<file path="src/rtl/ntt_host_seq.sv">
// Host-side sequencer for the NTT core: streams twiddles, params and coefficients
// from a source RAM into the core, starts it, then captures the result into a sink RAM.
module ntt_host_seq #(
    parameter int DATA_SIZE_ARB = 16,
    parameter int RING_SIZE     = 1024,
    parameter int PE_NUMBER     = 8,
    parameter int GAP_CYCLES    = 5,
    parameter int TIMEOUT       = 65535,
    localparam int W_COUNT      = ((RING_SIZE / PE_NUMBER - 1) + $clog2(PE_NUMBER)) * PE_NUMBER,
    localparam int SRC_WORDS    = 2 * W_COUNT + 2 + RING_SIZE,
    localparam int SA_W         = $clog2(SRC_WORDS),
    localparam int SK_W         = $clog2(RING_SIZE)
) (
    input  logic                     clk,
    input  logic                     reset,
    input  logic                     go,
    input  logic                     skip_w,
    output logic                     busy,
    output logic                     finished,
    output logic                     timeout_err,
    output logic                     src_rd,
    output logic [SA_W-1:0]          src_addr,
    input  logic [DATA_SIZE_ARB-1:0] src_data,
    output logic                     load_w,
    output logic                     load_data,
    output logic                     start,
    output logic [DATA_SIZE_ARB-1:0] din,
    input  logic                     done,
    input  logic [DATA_SIZE_ARB-1:0] dout,
    output logic                     snk_we,
    output logic [SK_W-1:0]          snk_addr,
    output logic [DATA_SIZE_ARB-1:0] snk_data
);

    localparam int NW      = 2 * W_COUNT + 2;
    localparam int D_BASE  = NW;
    localparam int CNT_MAX = (TIMEOUT > SRC_WORDS) ? TIMEOUT : SRC_WORDS;
    localparam int CNT_W   = $clog2(CNT_MAX + 1);

    typedef enum logic [3:0] {
        IDLE,
        LW_PULSE,
        W_STREAM,
        GAP_W,
        LD_PULSE,
        D_STREAM,
        GAP_D,
        START,
        WAIT_DONE,
        CAPTURE,
        FIN
    } state_t;

    state_t             state, state_n;
    logic [CNT_W-1:0]   cnt, cnt_n;
    logic               rd_vld_p1;
    logic               terr_set, terr_clr, cap_en;

    // One shared counter: stream index, gap length, timeout and capture index.
    always_comb begin
        state_n   = state;
        cnt_n     = cnt;
        src_rd    = 1'b0;
        src_addr  = '0;
        load_w    = 1'b0;
        load_data = 1'b0;
        start     = 1'b0;
        finished  = 1'b0;
        terr_set  = 1'b0;
        terr_clr  = 1'b0;
        cap_en    = 1'b0;
        case (state)
            IDLE: begin
                if (go) begin
                    terr_clr = 1'b1;
                    cnt_n    = '0;
                    state_n  = skip_w ? LD_PULSE : LW_PULSE;
                end
            end
            LW_PULSE: begin
                load_w   = 1'b1;
                src_rd   = 1'b1;
                src_addr = '0;
                cnt_n    = '0;
                state_n  = W_STREAM;
            end
            W_STREAM: begin
                // din shows word cnt while word cnt+1 is being fetched
                if (cnt == CNT_W'(NW - 1)) begin
                    cnt_n   = '0;
                    state_n = GAP_W;
                end else begin
                    src_rd   = 1'b1;
                    src_addr = SA_W'(cnt) + SA_W'(1);
                    cnt_n    = cnt + CNT_W'(1);
                end
            end
            GAP_W: begin
                if (cnt == CNT_W'(GAP_CYCLES - 1)) begin
                    cnt_n   = '0;
                    state_n = LD_PULSE;
                end else begin
                    cnt_n = cnt + CNT_W'(1);
                end
            end
            LD_PULSE: begin
                load_data = 1'b1;
                src_rd    = 1'b1;
                src_addr  = SA_W'(D_BASE);
                cnt_n     = '0;
                state_n   = D_STREAM;
            end
            D_STREAM: begin
                if (cnt == CNT_W'(RING_SIZE - 1)) begin
                    cnt_n   = '0;
                    state_n = GAP_D;
                end else begin
                    src_rd   = 1'b1;
                    src_addr = SA_W'(D_BASE) + SA_W'(cnt) + SA_W'(1);
                    cnt_n    = cnt + CNT_W'(1);
                end
            end
            GAP_D: begin
                if (cnt == CNT_W'(GAP_CYCLES - 1)) begin
                    cnt_n   = '0;
                    state_n = START;
                end else begin
                    cnt_n = cnt + CNT_W'(1);
                end
            end
            START: begin
                start   = 1'b1;
                cnt_n   = '0;
                state_n = WAIT_DONE;
            end
            WAIT_DONE: begin
                if (done) begin
                    cnt_n   = '0;
                    state_n = CAPTURE;
                end else if (cnt == CNT_W'(TIMEOUT - 1)) begin
                    terr_set = 1'b1;
                    state_n  = FIN;
                end else begin
                    cnt_n = cnt + CNT_W'(1);
                end
            end
            CAPTURE: begin
                cap_en = 1'b1;
                if (cnt == CNT_W'(RING_SIZE - 1)) begin
                    state_n = FIN;
                end else begin
                    cnt_n = cnt + CNT_W'(1);
                end
            end
            FIN: begin
                finished = 1'b1;
                state_n  = IDLE;
            end
            default: state_n = IDLE;
        endcase
    end

    assign busy = (state != IDLE) && (state != FIN);
    assign din  = rd_vld_p1 ? src_data : '0;

    // p1: read-data valid flag and registered sink write
    always_ff @(posedge clk or negedge reset) begin
        if (!reset) begin
            state       <= IDLE;
            cnt         <= '0;
            rd_vld_p1   <= 1'b0;
            timeout_err <= 1'b0;
            snk_we      <= 1'b0;
            snk_addr    <= '0;
            snk_data    <= '0;
        end else begin
            state     <= state_n;
            cnt       <= cnt_n;
            rd_vld_p1 <= src_rd;
            if (terr_clr) begin
                timeout_err <= 1'b0;
            end else if (terr_set) begin
                timeout_err <= 1'b1;
            end
            snk_we <= cap_en;
            if (cap_en) begin
                snk_addr <= cnt[SK_W-1:0];
                snk_data <= dout;
            end
        end
    end

endmodule

</file>
<file path="config.mk">
export PLATFORM = asap7
export DESIGN_NAME = ntt_host_seq
export DESIGN_NICKNAME = d
export VERILOG_FILES = /design/src/rtl/ntt_host_seq.sv
export SDC_FILE = /design/constraint.sdc
export NUM_CORES = 1
export LEC_CHECK = 0
export BUFFER_PORTS_ARGS = -buffer_cell BUFx2_ASAP7_75t_R
export CAP_MARGIN = 10
export CORE_MARGIN = 1
export CORE_UTILIZATION = 50
export CORNER = BC
export DETAILED_ROUTE_END_ITERATION = 6
export HOLD_SLACK_MARGIN = 3.0
export PLACE_DENSITY = 0.77
export SLEW_MARGIN = 20
export SYNTH_ARGS = -nofsm -noshare
export SYNTH_HDL_FRONTEND = slang
export SYNTH_SLANG_ARGS = --single-unit
</file>
<file path="constraint.sdc">
# times in ps, capacitances in fF
create_clock -name clk -period 310 [get_ports clk]
set_input_delay 0 -clock clk [delete_from_list [all_inputs] [get_ports clk]]
set_output_delay 0 -clock clk [all_outputs]
set_load 1 [all_outputs]
</file>
==> results of run 1 <==
==> tightest hold or removal path, delay by kind of cell <==
kind / cells / cell delay (ps)
buffers and inverters: 3 / 82
==> Yosys cell counts, drive strengths merged (6+ instances only) <==
master | instances | area, sq um
AO32 | 14 | 1.63
INV | 56 | 2.45
XNOR2 | 6 | 0.962
AND4 | 9 | 0.919
AO21 | 41 | 3.59
NOR2 | 8 | 0.700
OR2 | 7 | 0.612
AO22 | 10 | 1.37
AND3 | 12 | 1.05
OR4 | 7 | 0.744
NAND2 | 22 | 1.92
BUF | 26 | 2.45
OR3 | 21 | 1.88
DFFASRHQN | 49 | 18.6
OA21 | 18 | 1.84
AND2 | 46 | 4.08
==> registers in the layout (all words and copies together) (netlist names) <==
register	flops
snk_data	16
timeout_err	1
rd_vld_p1	1
snk_we	1
state	4
cnt	16
snk_addr	10
==> cell families (layout without fill, tap and decap cells) <==
| logic type | Yosys count | after routing | share of synthesized area [%] |
|---|---|---|---|
| and+or+nand+nor | 140 | 140 | 27.4 |
| AOI/OAI and AO/OA | 96 | 96 | 21.1 |
| other | 1 | 49 | 0.0910 |
| xor gates and xnor gates | 6 | 6 | 2.00 |
| DFF | 49 | 49 | 38.7 |
| adders and majority gates | 2 | 2 | 0.546 |
| buffers and inverters | 82 | 231 | 10.2 |
==> routing by layer <==
layer / vias to the layer above / wire [um] / part of all wire, %
M4: 42 / 162 / 14
M5: 0 / 34 / 2.9
M2: 2242 / 398 / 34
M1: 1615 / - / -
M6: 0 / 0 / 0
M3: 342 / 568 / 49
M7: - / 0 / 0
==> power by group through the flow <==
stage               registers, mW  clock network (mW)  logic (mW)
finish                      0.349               0.119       0.811
global route                0.353               0.128       0.843
detailed placement          0.355                   0       0.785
CTS                         0.348               0.121       0.805
global placement            0.354                   0       0.778
floorplan                   0.341                   0       0.630
==> what timing repair did <==
item,CTS,global route
hold buffers,55,0
endpoints found under the hold margin,68,0
resized for setup,0,0
==> through the flow <==
stage	hold WS, ps	total power [mW]	utilization [%]
2_1_floorplan	-16.9	0.971	-
3_3_place_gp	22.5	1.13	61.2
3_5_place_dp	22.5	1.14	61.2
4_1_cts	6.36	1.27	66.4
5_1_grt	6.68	1.32	66.4
6_report	4.88	1.28	66.4
==> cell type report <==
cell class / instances / area, sq um / share of cell area [%]
Tie cell: 49 / 2.14 / 3.40
Multi-Input combinational cell: 244 / 24.5 / 38.9
Inverter: 56 / 2.45 / 3.88
Clock buffer: 5 / 0.365 / 0.578
Timing Repair Buffer: 167 / 12.4 / 19.6
Tap cell: 72 / 2.10 / 3.33
Clock inverter: 3 / 0.525 / 0.832
Sequential cell: 49 / 18.6 / 29.4
==> worst paths after layout <==
kind | startpoint | slack, ps | depth (start not counted) | to
setup / recovery | cnt[4]$_DFFE_PN0P_ | 15 | 7 | src_addr[11]
hold / removal | reset | 5 | 3 | cnt[13]$_DFFE_PN0P_
setup reg to reg | cnt[7]$_DFFE_PN0P_ | 34 | 7 | cnt[13]$_DFFE_PN0P_
hold reg to reg | snk_data[15]$_DFFE_PN0P_ | 48 | 2 | snk_data[15]$_DFFE_PN0P_
max in group asynchronous | reset | 270 | 3 | snk_we$_DFF_PN0_
min in group clk | go | 8 | 6 | timeout_err$_DFFE_PN0P_
==> metrics.txt, run 1 <==
CP endpoint kind primary output; synth unique cells 37; TritonCTS clock tree done; Setup TNS 0 ps; Clk pwr share 9.3%; first-pass GRT wire length 1.85 mm; Site Rows 36; CTS Buf Count 5; slowest cell delay on critical path 63 ps; post-route clock period utilization 95.2%; P_sw 525 uW; Slew HR 49.7%; Hold Violations, Final 0; Async SR Flop Fraction 100%; critical path cell sequence OR5x1 -> BUFx3 -> OR3x2 -> OR3x1 -> AND2x2 -> AO221x1 -> BUFx2; setup repair bufs after CTS 0; CP delay by family, top simple AND/OR/NAND/NOR gates; most used flip-flop cell after synthesis DFFASRHQNx1; Final min period 295 ps; die area 139 sq um; grt M3 use 20.9%; DRT Wirelength 1.16 mm; worst vdd rail ir drop 5.58 mV; routed len/inst 1.80 um; Startpoint Class register; clock skew 4.46 ps; clk sink count 49; area growth from synthesis to layout 31.2%; FILL cells 499; most frequent cells in the layout BUFx2 (158), INVx1 (56), DFFASRHQNx1 (49), TIEHIx1 (49), AND2x2 (45); worst-path fanout max 7; yosys warns 1; share of layout cells above drive strength 1 46.6%; WP buf/inv 2; remaining design rule violation count 0; unrepaired setup endpoints after global routing false; placed cells 582; Final Instance Count excl. Fillers 645; detailed-placement wirelength estimate 823 um; CP arrival 295 ps; number of global-route vias before repair 3,901; via count 4,241; Power Density 20,300 nW/um^2; post-route design area 63.1 sq um; Leak 35.3 nW; Slew Limit Fails 0; Comb pwr share 63.4%; placed standard-cell area 58.2 sq um; Via density 6.58; dpl ws 41.2 ps; mapped cell area 48.1 sq um; switch share 41.1%; Ports 99; Max Cap Viol 0; register area share after synthesis 38.7%; ANT cells 0; final-report setup violation count 0; Internal 754 uW; Total GRT Usage 9.99%; cells after synthesis 376; Die W 11.8 um; Root Driver BUFx2; GRT M2 Usage 23.2%; Initial Utilization 50.6%; commonest non-fill, non-tap cell in the layout BUFx2; slack of the critical path 14.7 ps; PortBufs 98; kind of critical path reg2out; Worst Hold Class in2async; 1st-pass router iterations 3; core box area 95.0 sq um; Clk Latency, worst-skew pair 44 ps; Die Span Y 11.8 um; CP max stage cell DFFASRHQNx1; Reg power frac 27.3%; nets 609; GRT overflow 0; clk buf depth 2; FF+latch count, synth 49; actual slew at the worst max-slew pin 161 ps; largest net degree at the start of global routing 50; Top Usage Layer GRT M2; Detailed Route Iter0 Violations 73; GR Util M4 2.73%; H-tree depth 2; GPL Wtd Cong 0.544; CTS clk-pin slew, worst paths 38 ps; Fmax 3390 MHz; worst path required time 310 ps; outcome finished, final reports clean; syn avg cell area 0.128 sq um; Routed Antenna Nets 0
(Power assumes the default switching activity.)
==> run 2, diff against run 1 <==
--- a/config.mk
+++ b/config.mk
@@ -5,14 +5,16 @@
 export SDC_FILE = /design/constraint.sdc
 export NUM_CORES = 1
 export LEC_CHECK = 0
+export ABC_AREA = 1
 export BUFFER_PORTS_ARGS = -buffer_cell BUFx2_ASAP7_75t_R
 export CAP_MARGIN = 10
 export CORE_MARGIN = 1
 export CORE_UTILIZATION = 50
 export CORNER = BC
+export CTS_CLUSTER_DIAMETER = 5
 export DETAILED_ROUTE_END_ITERATION = 6
 export HOLD_SLACK_MARGIN = 3.0
-export PLACE_DENSITY = 0.77
+export PLACE_DENSITY = 0.79
 export SLEW_MARGIN = 20
 export SYNTH_ARGS = -nofsm -noshare
 export SYNTH_HDL_FRONTEND = slang
==> constraint.sdc (replaced) <==
# times in ps, capacitances in fF
create_clock -name clk -period 270 [get_ports clk]
set_input_delay 0 -clock clk [delete_from_list [all_inputs] [get_ports clk]]
set_output_delay 0 -clock clk [all_outputs]
set_load 1 [all_outputs]
==> metrics.txt, run 2 <==
actual slew at the worst max-slew pin 161 ps; WL M4 176 um; worst vdd rail ir drop 9.40 mV; most used flip-flop cell after synthesis DFFASRHQNx1; placed cells 643; DRT Wirelength 1.25 mm; Via density 6.08; core box area 101 sq um; PortBufs 98; Die W 12.2 um; FF+latch count, synth 49; Site Rows 37; WL M3 619 um; GPL Wtd Cong 0.572; via count 4,427; die area 149 sq um; most numerous cell in the Yosys netlist INVx1; CP endpoint kind primary output; most area-hungry cell type in the Yosys netlist DFFASRHQNx1; Slew Limit Fails 0; Total GRT Usage 10.2%; clk sink count 49; critical path cell sequence BUFx3 -> NAND2x1 -> NAND2x1 -> OR2x2 -> AND2x2 -> NOR2x1 -> XOR2x2 -> OAI21x1 -> BUFx2; ANT cells 0; kind of critical path reg2out; final-report setup violation count 0; Root Driver BUFx2; largest family of logic cells by synthesized area simple AND/OR/NAND/NOR gates; 1st-pass router iterations 4; CTS Buf Count 5; remaining design rule violation count 0; GRT overflow 0; largest cells by area after synthesis DFFASRHQNx1 (36%), NOR2x1 (11%), OAI21x1 (10%); area growth from synthesis to layout 34.3%; reg2reg end cnt[15]$_DFFE_PN0P_; Ports 99; reg2reg start cnt[0]$_DFFE_PN0P_; synth unique cells 30; adder-cell share of the synthesized area 0%; number of global-route vias before repair 4,069; largest net degree at the start of global routing 50; CP arrival 263 ps; post-synthesis xor/xnor area fraction 4.62%; yosys warns 1; clock skew 6.95 ps; first-pass GRT wire length 2.00 mm; Routed Antenna Nets 0; Leak 37.9 nW; routed len/inst 1.72 um; Fmax 3800 MHz; most frequent cells in the layout BUFx2 (164), INVx1 (86), NOR2x1 (63), DFFASRHQNx1 (49), TIEHIx1 (49); Compound-Gate Fraction of Synth Area 20.1%; placed standard-cell area 62.7 sq um; Hold Violations, Final 0; CP max stage cell DFFASRHQNx1; Async SR Flop Fraction 100%; Power Density 18,800 nW/um^2; mapped cell area 52.1 sq um; slack of the critical path 6.95 ps; Reg2Reg Depth 11; Simple-Gate Fraction of Synth Area 28.5%; cells after synthesis 431; nets 690; clk buf depth 2; Startpoint Class register; Clk Latency, worst-skew pair 47 ps; worst path required time 270 ps; Yosys top cell area share 35.7%; depth of the worst hold-timing path 6; reg2reg setup slack 27 ps; TritonCTS clock tree done; M2 Wirelength 429 um; register area share after synthesis 35.7%; Worst Hold Class in2reg; worst-path fanout max 5; synth cell count leaders INVx1 (89), NOR2x1 (65), DFFASRHQNx1 (49); top routing layer used M5; Pwr Total 1.31 mW; Slew HR 49.8%; slowest cell delay on critical path 59 ps; commonest non-fill, non-tap cell in the layout BUFx2; post-route design area 69.9 sq um; Die Span Y 12.2 um; Max Cap Viol 0; Detailed Route Iter0 Violations 99; Hold Crit Start dout[11]; dpl ws 35.1 ps; H-tree depth 2; largest registers cnt x16, snk_data x16, snk_addr x10; syn avg cell area 0.121 sq um; FILL cells 495; CTS clk-pin slew, worst paths 41 ps; post-route clock period utilization 97.4%; share of layout cells above drive strength 1 37.5%; Initial Utilization 51.3%; most frequent CP cell NAND2x1; Final Instance Count excl. Fillers 728; Final min period 263 ps; outcome finished, final reports clean; detailed-placement wirelength estimate 908 um; Hold Path Sink snk_data[11]$_DFFE_PN0P_
-- run 2: metal layers --
layer	global-route usage (%)	vias to the layer above
M1	-	1716
M2	24.1	2334
M3	21.1	340
M4	2.49	37
M5	1.93	0
M6	0	0
M7	0	-
-- run 2: worst max-delay path, delay by kind of cell (launching register included) --
| kind | cells | cell delay (ps) |
|---|---|---|
| xor gates and xnor gates | 1 | 27 |
| buffers and inverters | 2 | 36 |
| DFF | 1 | 59 |
| and+or+nand+nor | 5 | 86 |
| AOI/OAI and AO/OA | 1 | 8 |
-- run 2: how the worst max path moves through the flow --
stage,end,start
after floorplan,cnt[8]$_DFFE_PN0P_,state[2]$_DFFE_PN0P_
after global placement,state[2]$_DFFE_PN0P_,state[0]$_DFFE_PN0P_
after detailed placement,state[2]$_DFFE_PN0P_,state[0]$_DFFE_PN0P_
after CTS,src_addr[11],cnt[5]$_DFFE_PN0P_
after global routing,src_addr[10],cnt[0]$_DFFE_PN0P_
final,src_addr[10],cnt[0]$_DFFE_PN0P_
-- run 2: through the flow --
step	hold slack (ps)	TNS [ps]	utilization [%]
final	7.63	0	68.9
after global routing	5.62	-0.792	68.9
after CTS	6.72	0	68.3
after detailed placement	10.3	0	61.8
after global placement	9.60	0	61.8
after floorplan	-16.9	0	-
-- run 2: area by class of cell --
| type | instances | area (sq um) | area share (%) |
|---|---|---|---|
| Sequential cell | 49 | 18.6 | 26.6 |
| Timing Repair Buffer | 185 | 13.9 | 19.8 |
| Tap cell | 74 | 2.16 | 3.09 |
| Clock inverter | 3 | 0.773 | 1.11 |
| Clock buffer | 5 | 0.365 | 0.521 |
| Inverter | 93 | 4.17 | 5.97 |
| Tie cell | 49 | 2.14 | 3.07 |
| Multi-Input combinational cell | 270 | 27.8 | 39.8 |
-- run 2: logic make-up after synthesis --
group,after synthesis
AOI/OAI and AO/OA,97
xor gates and xnor gates,15
buffers and inverters,111
DFF,49
other,1
and+or+nand+nor,158
-- run 2: timing repair --
item	in CTS	in global routing
hold buffers	60	1
pin swaps	0	1
setup endpoints to repair	4	4
resized for setup	2	4
hold endpoints to repair	68	2
setup buffers	11	5
-- run 2: report_power, final --
| group | total [mW] | switching (mW) | internal (mW) |
|---|---|---|---|
| clock | 0.146 | 0.107 | 0.0388 |
| sequential | 0.323 | 0.0500 | 0.273 |
| combinational | 0.845 | 0.492 | 0.353 |
| total | 1.31 | 0.650 | 0.664 |
==> run 3, diff against run 2 <==
--- a/config.mk
+++ b/config.mk
@@ -8,6 +8,7 @@
 export ABC_AREA = 1
 export BUFFER_PORTS_ARGS = -buffer_cell BUFx2_ASAP7_75t_R
 export CAP_MARGIN = 10
+export CORE_ASPECT_RATIO = 0.75
 export CORE_MARGIN = 1
 export CORE_UTILIZATION = 50
 export CORNER = BC
@@ -15,6 +16,7 @@
 export DETAILED_ROUTE_END_ITERATION = 6
 export HOLD_SLACK_MARGIN = 3.0
 export PLACE_DENSITY = 0.79
+export SETUP_SLACK_MARGIN = 30.0
 export SLEW_MARGIN = 20
 export SYNTH_ARGS = -nofsm -noshare
 export SYNTH_HDL_FRONTEND = slang
==> metrics.txt, run 3 (synthesis gave the netlist of run 2 again) <==
outcome finished, final reports clean; clock skew 4.07 ps; most frequent CP cell NOR2x2; worst-path fanout max 5; Die W 13.8 um; kind of critical path reg2out; share of layout cells above drive strength 1 41.1%; Max Cap Viol 0; Pwr Total 1.36 mW; Internal 705 uW; GRT overflow 0; routed len/inst 1.78 um; number of global-route vias before repair 4,297; Final min period 237 ps; first-pass GRT wire length 2.10 mm; P_sw 657 uW; Routed Antenna Nets 0; M2 Wirelength 453 um; worst vdd rail ir drop 6.06 mV; 1st-pass router iterations 2; final-report setup violation count 0; area growth from synthesis to layout 39.1%; WL M4 193 um; Detailed Route Iter0 Violations 80; CTS Buf Count 5; CP max stage cell DFFASRHQNx1; Reg2Reg Depth 10; commonest non-fill, non-tap cell in the layout BUFx2; GPL Wtd Cong 0.582; largest registers cnt x16, snk_data x16, snk_addr x10; CP endpoint kind primary output; Hold Violations, Final 0; Ports 99; ANT cells 0; critical path cell sequence NOR2x2 -> NAND2x2 -> NOR2x2 -> NAND2x2 -> NOR2x2 -> NOR2x1 -> NOR2x1 -> AOI21x1 -> NAND2x1 -> BUFx3; Leak 42.2 nW; actual slew at the worst max-slew pin 166 ps; largest net degree at the start of global routing 50; PortBufs 98; detailed-placement wirelength estimate 907 um; Slew HR 48.0%; Slew Limit Fails 0; Reg power frac 23.5%; clk buf depth 2; Clk pwr share 11.6%; most frequent cells in the layout BUFx2 (154), INVx1 (81), NOR2x1 (60), BUFx3 (53); core box area 101 sq um; remaining design rule violation count 0; Startpoint Class register; WL M3 635 um; TritonCTS clock tree done; unrepaired setup endpoints after global routing true; Via density 6.24; CP arrival 237 ps; Setup TNS 0 ps; slowest cell delay on critical path 58 ps; Site Rows 32; via count 4,635; switch share 48.2%; depth of the worst hold-timing path 6; Worst Hold Class in2reg; nets 715; worst path required time 270 ps; Fmax 4220 MHz; post-route clock period utilization 87.8%; Die Span Y 10.8 um; Comb pwr share 64.9%; Root Driver BUFx4; Clk Latency, worst-skew pair 46 ps; worst hold slack 4.66 ps; H-tree depth 2; die area 149 sq um; DRT Wirelength 1.32 mm; Power Density 18,800 nW/um^2; CTS clk-pin slew, worst paths 24 ps; Total GRT Usage 10.7%; Initial Utilization 51.4%; clk sink count 49
==> run 3: cell types whose count changed in the layout (fill, tap and decap cells not counted), sizes merged <==
cell     before  now
CKINVDC       2    1
INV          94   95
BUF         190  215
==> run 3: what timing repair did <==
action	4_1_cts	5_1_grt
setup endpoints to repair	9	23
setup buffers	26	15
pin swaps	14	19
hold buffers	58	0
hold endpoints to repair	68	0
gates resized for setup	11	13
==> run 3: layer usage <==
metal | vias to the layer above | part of all wire, % | track usage [%]
M3 | 379 | 48 | 21.8
M7 | - | 0 | 0
M4 | 50 | 15 | 3.48
M5 | 0 | 3.0 | 2.18
M1 | 1766 | - | -
M2 | 2440 | 34 | 24.8
M6 | 0 | 0 | 0
==> run 3: cell type report <==
type / count / area [sq um]
fillers: 505 / 28.9
multi-input cells: 270 / 28.2
flip-flops and latches: 49 / 18.6
repair buffers: 210 / 16.3
inverters: 93 / 4.26
tie cells: 49 / 2.14
well taps: 64 / 1.87
clock inverters: 3 / 0.525
clock buffers: 5 / 0.510
==> run 3: power groups by stage <==
stage / clock, mW / sequential, mW / combinational, mW
2_1_floorplan: 0 / 0.315 / 0.600
3_3_place_gp: 0 / 0.342 / 0.744
3_5_place_dp: 0 / 0.343 / 0.750
4_1_cts: 0.160 / 0.318 / 0.845
5_1_grt: 0.167 / 0.323 / 0.919
6_report: 0.158 / 0.320 / 0.883
==> run 3: path summary, 6_finish.rpt <==
kind | end | from | slack, ps
setup / recovery | src_addr[11] | cnt[0]$_DFFE_PN0P_ | 33
hold / removal | state[0]$_DFFE_PN0P_ | skip_w | 5
setup reg to reg | cnt[13]$_DFFE_PN0P_ | state[1]$_DFFE_PN0P_ | 38
hold reg to reg | snk_addr[7]$_DFFE_PN0P_ | snk_addr[7]$_DFFE_PN0P_ | 48
max in group asynchronous | cnt[10]$_DFFE_PN0P_ | reset | 230
min in group asynchronous | snk_data[12]$_DFFE_PN0P_ | reset | 5
==> run 3: through the flow <==
| step | instances | util [%] | cell area [sq um] | setup WS [ps] |
|---|---|---|---|---|
| detailed placement | 636 | 61.9 | 62.7 | 35.0 |
| CTS | 728 | 69.7 | 70.6 | 29.1 |
| finish | 743 | 71.5 | 72.4 | 32.8 |
| global route | 743 | 71.5 | 72.4 | 24.3 |
| global placement | 636 | 61.9 | 62.7 | 41.3 |
| floorplan | 479 | - | 54.2 | 33.5 |
==> run 3: critical path: cells and delay by family, from the launching register on <==
family | cells | cell delay (ps)
AOI/OAI and AO/OA | 1 | 11
buffers and inverters | 1 | 14
DFF | 1 | 58
and+or+nand+nor | 8 | 106
